$ cat config.mk
export PLATFORM = asap7
export DESIGN_NAME = rf_writeback_sequencer
export DESIGN_NICKNAME = d
export VERILOG_FILES = /design/src/rtl/rf_writeback_sequencer.sv
export SDC_FILE = /design/constraint.sdc
export NUM_CORES = 1
export LEC_CHECK = 0
export BUFFER_PORTS_ARGS = -buffer_cell BUFx4_ASAP7_75t_R
export CAP_MARGIN = 20
export CORE_MARGIN = 0.75
export CORE_UTILIZATION = 48
export CORNER = TC
export CTS_CLUSTER_DIAMETER = 50
export DETAILED_ROUTE_END_ITERATION = 6
export PLACE_DENSITY = 0.84
export SLEW_MARGIN = 30
export SYNTH_ARGS = -nofsm -noshare
export SYNTH_HDL_FRONTEND = slang
export SYNTH_SLANG_ARGS = --single-unit
$ cat constraint.sdc
# times in ps, capacitances in fF
create_clock -name CLK -period 200 [get_ports CLK]
set_input_delay 30 -clock CLK [delete_from_list [all_inputs] [get_ports CLK]]
set_output_delay 30 -clock CLK [all_outputs]
set_load 2 [all_outputs]
$ cat src/rtl/rf_writeback_sequencer.sv
// rf_writeback_sequencer
// Buffers tagged execution results, issues one register-file write per cycle,
// tracks which write names hold data, and frees names strictly in allocation
// order once each is both written and retired.
module rf_writeback_sequencer #(
    parameter int name_width = 1,
    parameter int data_width = 1,
    parameter int fifo_depth = 2
) (
    input  logic                  CLK,
    input  logic                  RST,
    input  logic                  IN_VALID,
    input  logic [name_width-1:0] IN_NAME,
    input  logic [data_width-1:0] IN_DATA,
    output logic                  IN_READY,
    output logic                  WE,
    output logic [name_width-1:0] NAME_W,
    output logic [data_width-1:0] D_W,
    input  logic                  RETIRE_E,
    output logic                  RETIRE_READY,
    output logic                  WFE,
    output logic [name_width-1:0] W_F,
    input  logic                  F_READY,
    output logic                  DUP_ERR
);

    localparam int num_names    = 2 ** name_width;
    localparam int ptr_width    = (fifo_depth > 1) ? $clog2(fifo_depth) : 1;
    localparam int cnt_width    = $clog2(fifo_depth) + 1;
    localparam int credit_width = name_width + 1;

    // Result FIFO storage and bookkeeping
    logic [name_width-1:0]   name_mem [fifo_depth];
    logic [data_width-1:0]   data_mem [fifo_depth];
    logic [ptr_width-1:0]    rd_ptr_reg;
    logic [ptr_width-1:0]    wr_ptr_reg;
    logic [cnt_width-1:0]    count_reg;
    logic [cnt_width-1:0]    count_next;

    // Name tracking and free sequencing
    logic [num_names-1:0]    written_reg;
    logic [credit_width-1:0] credits_reg;
    logic [credit_width-1:0] credits_next;
    logic [name_width-1:0]   fp_reg;
    logic                    dup_err_reg;

    logic push;
    logic pop;
    logic retire_accept;
    logic free_fire;
    logic dup_hit;

    // Handshake and output decode; everything but FIFO data comes from registered state
    always_comb begin
        IN_READY      = (count_reg < cnt_width'(fifo_depth));
        WE            = (count_reg != '0);
        NAME_W        = WE ? name_mem[rd_ptr_reg] : '0;
        D_W           = WE ? data_mem[rd_ptr_reg] : '0;
        RETIRE_READY  = (credits_reg < credit_width'(num_names));
        WFE           = written_reg[fp_reg] && (credits_reg != '0);
        W_F           = fp_reg;
        DUP_ERR       = dup_err_reg;
        push          = IN_VALID && IN_READY;
        pop           = WE;
        retire_accept = RETIRE_E && RETIRE_READY;
        free_fire     = WFE && F_READY;
        dup_hit       = WE && written_reg[NAME_W];
    end

    // FIFO occupancy: a simultaneous push and pop leaves it unchanged
    always_comb begin
        count_next = count_reg;
        case ({push, pop})
            2'b10:   count_next = count_reg + cnt_width'(1);
            2'b01:   count_next = count_reg - cnt_width'(1);
            default: count_next = count_reg;
        endcase
    end

    // Retire credits: a fire and an accepted retire in the same cycle cancel
    always_comb begin
        credits_next = credits_reg;
        case ({retire_accept, free_fire})
            2'b10:   credits_next = credits_reg + credit_width'(1);
            2'b01:   credits_next = credits_reg - credit_width'(1);
            default: credits_next = credits_reg;
        endcase
    end

    // FIFO payload array; contents need no reset because outputs are masked when empty
    always_ff @(posedge CLK) begin
        if (push) begin
            name_mem[wr_ptr_reg] <= IN_NAME;
            data_mem[wr_ptr_reg] <= IN_DATA;
        end
    end

    // FIFO pointers and count; power-of-two depth lets pointers wrap naturally
    always_ff @(posedge CLK or negedge RST) begin
        if (!RST) begin
            rd_ptr_reg <= '0;
            wr_ptr_reg <= '0;
            count_reg  <= '0;
        end else begin
            if (push) wr_ptr_reg <= wr_ptr_reg + ptr_width'(1);
            if (pop)  rd_ptr_reg <= rd_ptr_reg + ptr_width'(1);
            count_reg <= count_next;
        end
    end

    // Per-name written flags; a new write wins over a free of the same name
    generate
        for (genvar gi = 0; gi < num_names; gi++) begin : g_written
            always_ff @(posedge CLK or negedge RST) begin
                if (!RST) begin
                    written_reg[gi] <= 1'b0;
                end else if (WE && (NAME_W == name_width'(gi))) begin
                    written_reg[gi] <= 1'b1;
                end else if (free_fire && (fp_reg == name_width'(gi))) begin
                    written_reg[gi] <= 1'b0;
                end
            end
        end
    endgenerate

    // Credits, in-order free pointer and the sticky duplicate-write flag
    always_ff @(posedge CLK or negedge RST) begin
        if (!RST) begin
            credits_reg <= '0;
            fp_reg      <= '0;
            dup_err_reg <= 1'b0;
        end else begin
            credits_reg <= credits_next;
            if (free_fire) fp_reg <= fp_reg + name_width'(1);
            if (dup_hit)   dup_err_reg <= 1'b1;
        end
    end

endmodule

* Word-level counts from Yosys, hierarchy flattened *
Memory sizes are Yosys's and may differ from the RTL's.
Cells that the tools add are included.

storage, ports and cells
  RAM bits = 4
  memories = 2
  output and inout port bits = 8
  input bits = 7
  logic and storage cells = 56
  register bits after elaboration = 10

memory list
  memory    words  width  rd ports  clocked after Yosys merged registers in  wr ports  RTL line  source
  data_mem  2      1      1         0                                        1         34        logic [data_width-1:0] data_mem [fifo_depth];
  name_mem  2      1      1         0                                        1         33        logic [name_width-1:0] name_mem [fifo_depth];

cells by class
  add/sub/neg operators = 7
  mux-type cells = 14
  reductions and logical operators = 15
  eq/ne operators = 4
  bitwise operators = 2
  $lt $le $gt $ge = 4

operator list
  operator               number
  $mux W1                12
  $reduce_bool A2 Y1     6
  $logic_and A1 B1 Y1    9
  $pmux W2 S2            2
  $add A2 B1 Y2 const B  2
  $eq A2 B1 Y1 const B   2
  $eq A2 B2 Y1 const B   2
  $lt A1 B2 Y1 const B   2
  $lt A2 B2 Y1 const B   2
  $sub A2 B1 Y2 const B  2
  $add A1 B1 Y1 const B  3
  $not A1 Y1             2

* Longest topological paths before layout *
Gate-level depths: netlist (run 1).

  depth after elaboration = 7
  depth in mapped cells = 5
  mapped depth without buffers = 4

* Worst setup path before layout (run 1) *
Ideal clock, no wire load.

  path kind = register to register
  start = register fp_reg (netlist: W_F)
  end = register fp_reg (netlist: W_F)
  data required time = 172.0 ps
  path buffers = 0
  clock period less this slack = 201.6 ps
  setup time = 28.0 ps
  data arrival time = 173.7 ps
  cell stages (with the launch flop) = 5
  setup slack = -1.6 ps
  cells stage by stage = DFFASRHQNx1 NAND2x1 OA21x2 AND3x4 XNOR2x1

on the way
  longest elaborated chain between the ends = 4
  elaborated cells on any way between the ends = 5

ends and longest elaborated chain
  element                                      RTL line  source
  start: declaration                           44        logic [name_width-1:0] fp_reg;
  start signal: assignment                     134       if (free_fire) fp_reg <= fp_reg + name_width'(1);
  $mux W1 (not written as such) (2 in series)  60        WFE = written_reg[fp_reg] && (credits_reg != '0);
  $logic_and A1 B1 Y1                          60
  $logic_and A1 B1 Y1                          66        free_fire = WFE && F_READY;

Several ways; a longest one is shown, not always the timed one. The select of a mux whose other input is x is not followed.
A chain may end at the register's enable or synchronous reset.

* Worst setup path in the final report (run 1) *
  start = register rd_ptr_reg
  end = output NAME_W

on the way
  longest elaborated chain between the ends = 2

ends and longest elaborated chain
  element                   RTL line  source
  start: declaration        35        logic [ptr_width-1:0] rd_ptr_reg;
  start signal: assignment  106       if (pop) rd_ptr_reg <= rd_ptr_reg + ptr_width'(1);
  $mem_v2 Z2 W1             n/a
  $mux W1                   57        NAME_W = WE ? name_mem[rd_ptr_reg] : '0;
  end: declaration          17        output logic [name_width-1:0] NAME_W,

No other way between the ends.

==> qor.csv, run 1 <==
stage,metric,value,unit
run_status,status,"complete, but fails checks",
run_status,violations,setup timing,
synthesis,ys_seq_area_share,49.5,%
timing,skew,3.53,ps
detailed_routing,wl_per_cell,1.20,um
synthesis,yosys.area.top_type,DFFASRHQNx1,
layout,nets,120,
global_route,grt_max_degree,11,
layout,layout-drive-gt1-share,50.9,%
layout,multi_input_area,4.80,um2
timing,relSlewSlack,84.1,%
critical_path,crit_fanout,3,
power,power_frac_seq,32.8,%
synthesis,ys_ff_latch,14,
power,clkPwrFrac,10.2,%
detailed_routing,vias,709,
synthesis,yosys_warnings,1,
power,p_comb_share,57.0,%
detailed_routing,drc,0,
power,power.internal,0.333,mW
placement,portBuffers,14,
global_route,first_global_vias,720,
placement,placed_cell_area,13.4,um2
power,leakagePower,12.7,nW
detailed_routing,initialDrtViolationCount,1,
clock_network,cts.sinks,14,
layout,final_cells,144,
synthesis,syn_avg_cell_area,0.157,um2
timing,setup_ws,-37.3,ps
critical_path,timing_worst_setup_path_type,flip-flop to output pin,
synthesis,synth_flop_cell,DFFASRHQNx1,
synthesis,netlist_area,10.0,um2
die,start_util,51.1,%
critical_path,required,170,ps
detailed_routing,wl_m3,93,um
clock_network,cts_buffers,3,
timing,fmax,4210,MHz
critical_path,cp-start-kind,flip-flop,
synthesis,async_flop_share,71.4,%
timing,drv_slew,0,
clock_network,cts_tree,built,
power,power_density,32500,nW/um2
placement,hpwl,124,um
global_route,track_usage,6.61,%
timing,final-setup-viol-count,4,
timing,hold_viol_final,0,
die,dieArea,36.8,um2
synthesis,yosysTopAreaCellShare,37.8,%
detailed_routing,wl_m4,11,um
placement,gp_congestion,0.498,
power,power,0.503,mW
die,die_x,6.07,um
min_path,min_path_type,input pin to flip-flop,
timing,tightest_slew,50.8,ps
placement,dp.cells,126,
clock_network,clock_latency,43,ps
run,cap_violations,0,
timing,rsz0062_at_grt,yes,
layout,antenna_cells,0,
detailed_routing,ant_nets,0,
global_route,grt.busiest_layer,M3,
layout,area_delta_synth_final,54.6,%
synthesis,synthesis.instances,64,
detailed_routing,routed_wl,173,um
clock_network,cts_max_level,1,
detailed_routing,firstDrtPassIters,2,
detailed_routing,detail_route.vias_per_cell,4.92,
die,core_area,19.6,um2
layout,nFillCells,107,
power,swShare,33.8,%
critical_path,crit_path_end_kind,output pin,
die,die_y,6.07,um
global_route,grt_pass1_wl,288,um
power,switchingPower,0.170,mW
critical_path,cp.arrival,207,ps
clock_network,clock_path_buffers,2,
layout,regArea,4.96,um2
timing,min_period,237,ps
timing,post-route-period-util,119,%
synthesis,synth_area_leaders,"DFFASRHQNx1 (38%), DFFHQNx1 (12%), NOR2x1 (6.1%), AO21x1 (5.2%), NAND2x1 (3.5%)",
global_route,use_m3,14.4,%
global_route,m2_usage,11.8,%
die,io_pins,15,
global_route,overflow,0,
synthesis,ys_types,25,
timing,fin_setup_tns,-94.2,ps
clock_network,root_buffer,BUFx2,
power,ir_drop,12000,uV
clock_network,cts.reportedPaths.clkPinSlew,26,ps
detailed_routing,drt-m2-wl,60,um
die,row_count,16,
layout,final_area,15.5,um2
global_route,grt.m4_usage,1.93,%
==> metrics by stage <==
stage / worst slack, ps / hold WS, ps / utilization (%)
2_1_floorplan: 0.528 / 8.84 / -
3_3_place_gp: 9.08 / 33.1 / 68.6
3_5_place_dp: 6.26 / 33.4 / 68.6
4_1_cts: -39.5 / 13.1 / 76.3
5_1_grt: -43.9 / 10.7 / 79.0
6_report: -37.3 / 13.5 / 79.0
==> per-layer routing <==
metal | part of all wire, % | vias up
M3 | 54 | 27
M4 | 6.4 | 9
M6 | 0 | 0
M7 | 0 | -
M2 | 35 | 385
M1 | - | 288
M5 | 4.6 | 0
==> synth_stat cells (2+ instances only) <==
cell type and n:
NAND2x1 4, AND3x1 2, DFFASRHQNx1 10, AO21x2 2, AND2x2 3, DFFHQNx1 4
NOR2x1 7, AOI21x1 2, OAI21x1 2, AO21x1 6, INVx1 7, XNOR2x2 2
==> path summary, 6_finish.rpt <==
check                            from             end  slack, ps  cells after the start
max                        rd_ptr_reg          NAME_W        -37                      4
min                           IN_NAME     name_mem[0]         13                      2
max reg2reg                       W_F  credits_reg[0]        0.8                      5
min reg2reg                   DUP_ERR         DUP_ERR         67                      2
max in group asynchronous         RST  credits_reg[1]        163                      3
min in group asynchronous         RST             W_F         19                      3
==> critical path, stage by stage, from the launching register on <==
cell and delay (ps):
DFFASRHQNx1 71, AND2x4 27, AO21x2 27, AOI21x1 18, BUFx4f 22
==> what timing repair did <==
item	in CTS	in global routing
endpoints found under the setup margin	6	13
pin swaps	5	6
hold buffers	2	0
resized for setup	13	6
endpoints found under the hold margin	10	0
setup buffers	9	6
==> layout by cell type, fill, tap and decap left out, drive strengths merged <==
cell and n:
AND2 4, AND3 3, AO21 8, AO221 1, AOI21 2, AOI211 1, BUF 40, DFFASRHQN 10
DFFHQN 4, INV 7, NAND2 5, NAND3 1, NOR2 7, OA21 1, OA211 1, OAI21 2
TIEHI 10, XNOR2 3, XOR2 2
==> cell type report <==
type	count	share of cell area (%)
Tap cell	32	6.03
Inverter	7	2.26
Sequential cell	14	32.0
Tie cell	10	2.82
Multi-Input combinational cell	41	31.0
Timing Repair Buffer	36	23.7
Clock buffer	4	2.17
==> logic make-up after synthesis <==
| family | count (synthesis) | share of synthesized area, % |
|---|---|---|
| AND/OR/NAND/NOR | 20 | 20.5 |
| AO/OA/AOI/OAI | 16 | 17.3 |
| flip-flops | 14 | 49.5 |
| buffers and inverters | 8 | 3.93 |
| XOR/XNOR | 5 | 8.30 |
| other | 1 | 0.437 |
==> power by group through the flow <==
stage | Combinational [mW] | Sequential, mW | Clock (mW)
after detailed placement | 0.230 | 0.167 | 0
final | 0.287 | 0.165 | 0.0511
after global routing | 0.300 | 0.167 | 0.0546
after CTS | 0.273 | 0.163 | 0.0514
after global placement | 0.227 | 0.166 | 0
after floorplan | 0.153 | 0.173 | 0
No activity file was read; power rests on OpenSTA's default activity.
==> inputs of run 2 (changes only) <==
--- a/config.mk
+++ b/config.mk
@@ -12,7 +12,9 @@
 export CORNER = TC
 export CTS_CLUSTER_DIAMETER = 50
 export DETAILED_ROUTE_END_ITERATION = 6
+export GPL_ROUTABILITY_DRIVEN = 0
 export PLACE_DENSITY = 0.84
+export SKIP_CTS_REPAIR_TIMING = 1
 export SLEW_MARGIN = 30
 export SYNTH_ARGS = -nofsm -noshare
 export SYNTH_HDL_FRONTEND = slang
==> run 2 against run 1 <==
Compared with the run above:
- the flow still finishes with violations (setup timing)
- cell count rose by 0.69%
- combinational power about the same
- via count shrank 0.42%
- setup slack worse by 2.6 ps
- sequential power is essentially flat
- sequential share of layout area fell by 0.15 points
- critical path type unchanged
==> qor.csv, run 2 (synthesis gave the netlist of run 1 again) <==
stage,metric,value,unit,change
run_status,status,"complete, but fails checks",,unchanged
run_status,violations,setup timing,,unchanged
critical_path,required,170,ps,about the same
detailed_routing,wl_per_cell,1.17,um,was 1.20 um
critical_path,crit_fanout,3,,unchanged
die,die_x,6.07,um,unchanged
clock_network,cts_tree,built,,unchanged
detailed_routing,initialDrtViolationCount,6,,was 1
critical_path,cp.arrival,210,ps,was 207 ps
timing,min_period,240,ps,was 237 ps
placement,portBuffers,14,,unchanged
critical_path,slowest_delay,71,ps,about the same
timing,setup_ws,-39.9,ps,was -37.3 ps
layout,multi_input_area,4.80,um2,unchanged
layout,final_cell_mix,"BUFx3 (19), DFFASRHQNx1 (10), TIEHIx1 (10), BUFx4 (8), BUFx6f (7)",,"was BUFx3 (18), DFFASRHQNx1 (10), TIEHIx1 (10), BUFx4 (8), BUFx6f (7)"
global_route,first_global_vias,657,,was 720
power,power.internal,0.333,mW,about the same
detailed_routing,ant_nets,0,,unchanged
placement,hpwl,124,um,unchanged
power,power_density,32200,nW/um2,was 32500 nW/um2
detailed_routing,vias,706,,was 709
power,leakagePower,12.7,nW,about the same
layout,layout-drive-gt1-share,50.4,%,was 50.9%
critical_path,cp-start-kind,flip-flop,,unchanged
min_path,worstHoldStart,IN_NAME,,unchanged
power,p_comb_share,56.8,%,was 57.0%
min_path,min_path_type,input pin to flip-flop,,unchanged
critical_path,cp-startpoint,rd_ptr_reg,,unchanged
detailed_routing,firstDrtPassIters,2,,unchanged
timing,rsz0062_at_grt,yes,,unchanged
global_route,overflow,0,,unchanged
die,start_util,51.1,%,unchanged
die,io_pins,15,,unchanged
layout,final_common_cell,BUFx3,,unchanged
layout,regArea,4.96,um2,unchanged
detailed_routing,wl_m3,90,um,was 93 um
clock_network,clock_path_buffers,2,,unchanged
clock_network,cts_max_level,1,,unchanged
timing,relSlewSlack,84.5,%,was 84.1%
timing,skew,3.68,ps,was 3.53 ps
timing,hold_ws,13.4,ps,was 13.5 ps
power,clkPwrFrac,10.2,%,about the same
critical_path,timing.rr.start,W_F,,unchanged
power,power_frac_seq,33.0,%,was 32.8%
timing,drv_slew,0,,unchanged
power,ir_drop,12100,uV,was 12000 uV
layout,antenna_cells,0,,unchanged
detailed_routing,wl_m4,11,um,unchanged
layout,nets,121,,was 120
timing,fmax,4170,MHz,was 4210 MHz
timing,hold_viol_final,0,,unchanged
detailed_routing,drc,0,,unchanged
clock_network,clock_latency,43,ps,about the same
detailed_routing,drt-m2-wl,61,um,was 60 um
global_route,track_usage,5.83,%,was 6.61%
critical_path,crit_path_end_kind,output pin,,unchanged
layout,nFillCells,100,,was 107
clock_network,cts_buffers,3,,unchanged
die,die_y,6.07,um,unchanged
detailed_routing,detail_route.vias_per_cell,4.87,,was 4.92
run,cap_violations,0,,unchanged
die,dieArea,36.8,um2,unchanged
die,row_count,16,,unchanged
critical_path,timing_worst_setup_path_type,flip-flop to output pin,,unchanged
global_route,grt_pass1_wl,254,um,was 288 um
global_route,grt_max_degree,11,,unchanged
die,core_area,19.6,um2,unchanged
clock_network,cts.reportedPaths.clkPinSlew,26,ps,about the same
critical_path,cp_slowest_cell,DFFASRHQNx1,,unchanged
clock_network,root_buffer,BUFx2,,unchanged
critical_path,path_cells,AND2x4 > AO21x2 > AOI21x1 > BUFx4f,,unchanged
power,switchingPower,0.169,mW,was 0.170 mW
timing,final-setup-viol-count,6,,was 4
clock_network,cts.sinks,14,,unchanged
layout,area_delta_synth_final,55.3,%,was 54.6%
timing,post-route-period-util,120,%,was 119%
detailed_routing,routed_wl,170,um,was 173 um
power,swShare,33.6,%,was 33.8%
power,power,0.501,mW,was 0.503 mW
timing,tightest_slew,49.7,ps,was 50.8 ps
## run 2: cell types whose count changed in the layout (fill, tap and decap cells not counted)
cell and delta:
INVx2 -1, BUFx3 +1, INVx1 +1
## run 2: final timing paths
kind	to	slack [ps]	cells after the start
max in group asynchronous	count_reg[0]	163	3
setup / recovery	NAME_W	-40	4
hold / removal	name_mem[0]	13	2
hold reg to reg	DUP_ERR	67	2
setup reg to reg	credits_reg[0]	-2	5
min in group asynchronous	written_reg[0]	18	3
## run 2: worst max-delay path, delay by kind of cell (launching register included)
family	cells	cell delay, ps
compound gates	2	46
simple gates	1	28
flops	1	71
buf+inv	1	22
## run 2: power by group through the flow
stage	clock (mW)	sequential [mW]	combinational [mW]
6_report	0.0512	0.165	0.285
5_1_grt	0.0546	0.168	0.297
4_1_cts	0.0514	0.164	0.231
3_5_place_dp	0	0.167	0.230
3_3_place_gp	0	0.166	0.227
2_1_floorplan	0	0.173	0.153
## run 2: metal layers
metal / up-vias / GRT usage (%) / part of all wire (%)
M7: - / 0 / 0
M5: 0 / 4.01 / 4.1
M2: 377 / 10.7 / 36
M3: 29 / 12.0 / 53
M1: 291 / - / -
M6: 0 / 0 / 0
M4: 9 / 2.05 / 6.5
## run 2: metrics by stage
| stage | utilization, % | area [um2] | TNS, ps | std cells | setup WS (ps) |
|---|---|---|---|---|---|
| floorplan | - | 10.4 | 0 | 73 | 0.528 |
| global placement | 68.6 | 13.4 | 0 | 126 | 9.08 |
| detailed placement | 68.6 | 13.4 | 0 | 126 | 6.26 |
| CTS | 70.3 | 13.8 | -169 | 130 | -45.6 |
| global route | 79.4 | 15.6 | -151 | 145 | -45.9 |
| finish | 79.4 | 15.6 | -104 | 145 | -39.9 |
## run 2: area by class of cell
cell class | count | share of cell area (%)
Multi-Input combinational cell | 41 | 30.8
Timing Repair Buffer | 37 | 24.2
Tap cell | 32 | 6.00
Sequential cell | 14 | 31.9
Inverter | 7 | 2.16
Tie cell | 10 | 2.81
Clock buffer | 4 | 2.16
==> inputs of run 3 (changes only) <==
--- a/config.mk
+++ b/config.mk
@@ -5,10 +5,11 @@
 export SDC_FILE = /design/constraint.sdc
 export NUM_CORES = 1
 export LEC_CHECK = 0
+export ABC_AREA = 1
 export BUFFER_PORTS_ARGS = -buffer_cell BUFx4_ASAP7_75t_R
 export CAP_MARGIN = 20
 export CORE_MARGIN = 0.75
-export CORE_UTILIZATION = 48
+export CORE_UTILIZATION = 49
 export CORNER = TC
 export CTS_CLUSTER_DIAMETER = 50
 export DETAILED_ROUTE_END_ITERATION = 6
==> run 3 against run 2 <==
Compared with the run above:
- synthesized area grew 5.8%
- critical path depth grew 1
- maximum frequency grew 1.6%
- the flow still finishes with violations (setup timing)
==> qor.csv, run 3 <==
stage,metric,value,unit,change
power,ir_drop,9350,uV,was 12100 uV
synthesis,yosys.area.top_type,DFFASRHQNx1,,unchanged
detailed_routing,wl_per_cell,1.31,um,was 1.17 um
clock_network,cts_tree,built,,unchanged
placement,place_ws,-18.7,ps,was 6.26 ps
layout,antenna_cells,0,,unchanged
critical_path,timing_worst_setup_path_type,flip-flop to output pin,,unchanged
global_route,track_usage,6.90,%,was 5.83%
global_route,first_global_vias,723,,was 657
layout,area_delta_synth_final,51.6,%,was 55.3%
power,power_density,33400,nW/um2,was 32200 nW/um2
synthesis,ys_ff_latch,14,,unchanged
power,p_comb_share,59.5,%,was 56.8%
die,io_pins,15,,unchanged
power,leakagePower,13.0,nW,was 12.7 nW
die,die_y,6.15,um,was 6.07 um
critical_path,crit_fanout,3,,unchanged
layout,layout-drive-gt1-share,48.4,%,was 50.4%
timing,min_period,236,ps,was 240 ps
timing,final-setup-viol-count,12,,was 6
layout,nets,132,,was 121
run_status,status,"complete, but fails checks",,unchanged
clock_network,clock_latency,43,ps,about the same
timing,hold_viol_final,0,,unchanged
run_status,violations,setup timing,,unchanged
die,dieArea,37.8,um2,was 36.8 um2
synthesis,ys_types,18,,was 25
critical_path,required,170,ps,about the same
synthesis,ys_seq_area_share,46.8,%,was 49.5%
die,row_count,17,,was 16
power,clkPwrFrac,9.8,%,was 10.2%
layout,final_cell_mix,"BUFx3 (18), INVx1 (11), DFFASRHQNx1 (10), TIEHIx1 (10), BUFx4 (8)",,"was BUFx3 (19), DFFASRHQNx1 (10), TIEHIx1 (10), BUFx4 (8), BUFx6f (7)"
clock_network,cts_max_level,1,,unchanged
critical_path,timing.rr.start,W_F,,unchanged
synthesis,synth_area_leaders,"DFFASRHQNx1 (36%), DFFHQNx1 (11%), NAND2x1 (5.8%), OAI21x1 (5.5%), INVx1 (5.4%)",,"was DFFASRHQNx1 (38%), DFFHQNx1 (12%), NOR2x1 (6.1%), AO21x1 (5.2%), NAND2x1 (3.5%)"
timing,skew,3.12,ps,was 3.68 ps
timing,tightest_slew,56.3,ps,was 49.7 ps
detailed_routing,routed_wl,207,um,was 170 um
detailed_routing,detail_route.vias_per_cell,5.02,,was 4.87
placement,placed_cell_area,14.3,um2,was 13.4 um2
power,power,0.537,mW,was 0.501 mW
power,power_frac_seq,30.7,%,was 33.0%
min_path,worstHoldStart,IN_NAME,,unchanged
global_route,grt_pass1_wl,308,um,was 254 um
layout,nFillCells,94,,was 100
timing,setup_ws,-36.0,ps,was -39.9 ps
detailed_routing,drc,0,,unchanged
synthesis,yosysTopAreaCellShare,35.8,%,was 37.8%
synthesis,synth_flop_cell,DFFASRHQNx1,,unchanged
clock_network,root_buffer,BUFx2,,unchanged
timing,relSlewSlack,82.4,%,was 84.5%
placement,portBuffers,14,,unchanged
power,switchingPower,0.197,mW,was 0.169 mW
synthesis,syn_avg_cell_area,0.139,um2,was 0.157 um2
clock_network,clock_path_buffers,2,,unchanged
critical_path,cp-startpoint,count_reg[1],,was rd_ptr_reg
timing,drv_slew,0,,unchanged
detailed_routing,vias,793,,was 706
layout,final_common_cell,BUFx3,,unchanged
clock_network,cts.sinks,14,,unchanged
synthesis,async_flop_share,71.4,%,unchanged
synthesis,synthesis.instances,76,,was 64
layout,final_util,75.4,%,was 79.4%
power,swShare,36.7,%,was 33.6%
timing,rsz0062_at_grt,yes,,unchanged
synthesis,yosysMostFrequentCell,INVx1,,was DFFASRHQNx1
timing,fmax,4240,MHz,was 4170 MHz
synthesis,synthTopCellsByCount,"INVx1 (13), DFFASRHQNx1 (10), NAND2x1 (7)",,"was DFFASRHQNx1 (10), INVx1 (7), NOR2x1 (7), AO21x1 (6)"
critical_path,cp-start-kind,flip-flop,,unchanged
global_route,grt_max_degree,11,,unchanged
layout,final_area,16.1,um2,was 15.6 um2
detailed_routing,ant_nets,0,,unchanged
run,cap_violations,0,,unchanged
detailed_routing,initialDrtViolationCount,14,,was 6
power,power.internal,0.339,mW,was 0.333 mW
detailed_routing,firstDrtPassIters,2,,unchanged
global_route,overflow,0,,unchanged
timing,fin_setup_tns,-222,ps,was -104 ps
timing,post-route-period-util,118,%,was 120%
synthesis,netlist_area,10.6,um2,was 10.0 um2
min_path,min_path_type,input pin to flip-flop,,unchanged
critical_path,cp.arrival,206,ps,was 210 ps
die,start_util,49.7,%,was 51.1%
clock_network,cts_buffers,3,,unchanged
placement,hpwl,137,um,was 124 um
clock_network,cts.reportedPaths.clkPinSlew,27,ps,was 26 ps
die,core_area,21.3,um2,was 19.6 um2
die,die_x,6.15,um,was 6.07 um
critical_path,crit_path_end_kind,output pin,,unchanged
synthesis,yosys_warnings,1,,unchanged
==> run 3: metal layers <==
metal,vias to the layer above,routed length (um),global-route usage [%]
M7,-,0,0
M6,0,0,0
M5,0,11,3.84
M4,14,16,2.38
M3,39,99,13.0
M2,430,80,15.0
M1,310,-,-
==> run 3: cell type report <==
cell class                      count  area [um2]  area share, %
Sequential cell                    14        4.96           30.9
Inverter                           15       0.744           4.63
Multi-Input combinational cell     45        4.96           30.9
Timing Repair Buffer               36        3.65           22.7
Clock buffer                        4       0.335           2.09
Tie cell                           10       0.437           2.72
Tap cell                           34       0.991           6.17
==> run 3: final timing paths <==
path	to	slack, ps	cells after the start
max in group asynchronous	credits_reg[1]	163	3
hold / removal	name_mem[1]	17	2
setup reg to reg	credits_reg[1]	-26	8
hold reg to reg	data_mem[1]	65	2
setup / recovery	D_W	-36	5
min in group asynchronous	written_reg[1]	18	3
==> run 3: worst max-delay path: stages (launching register included) <==
cell	delay [ps]
DFFASRHQNx1	68
AND2x4	29
INVx4	8
OA21x2	20
OA21x2	22
BUFx6f	16
==> run 3: cell families after synthesis <==
logic type                share of synthesized area [%]
other                                             0.413
xor gates and xnor gates                           9.49
AOI/OAI and AO/OA                                  16.8
and+or+nand+nor                                    19.3
buffers and inverters                              7.29
DFF                                                46.8
==> run 3: power groups by stage <==
stage	registers, mW	clock network (mW)	logic (mW)
global placement	0.169	0	0.257
floorplan	0.177	0	0.172
CTS	0.167	0.0532	0.262
finish	0.165	0.0525	0.319
global route	0.168	0.0565	0.334
detailed placement	0.170	0	0.261
==> run 3: metrics by stage <==
stage                     hold slack [ps]  cells
final                                16.5    158
after detailed placement             33.5    141
after CTS                           -18.1    145
after global placement               33.5    141
after floorplan                      8.84     85
after global routing                 12.7    158
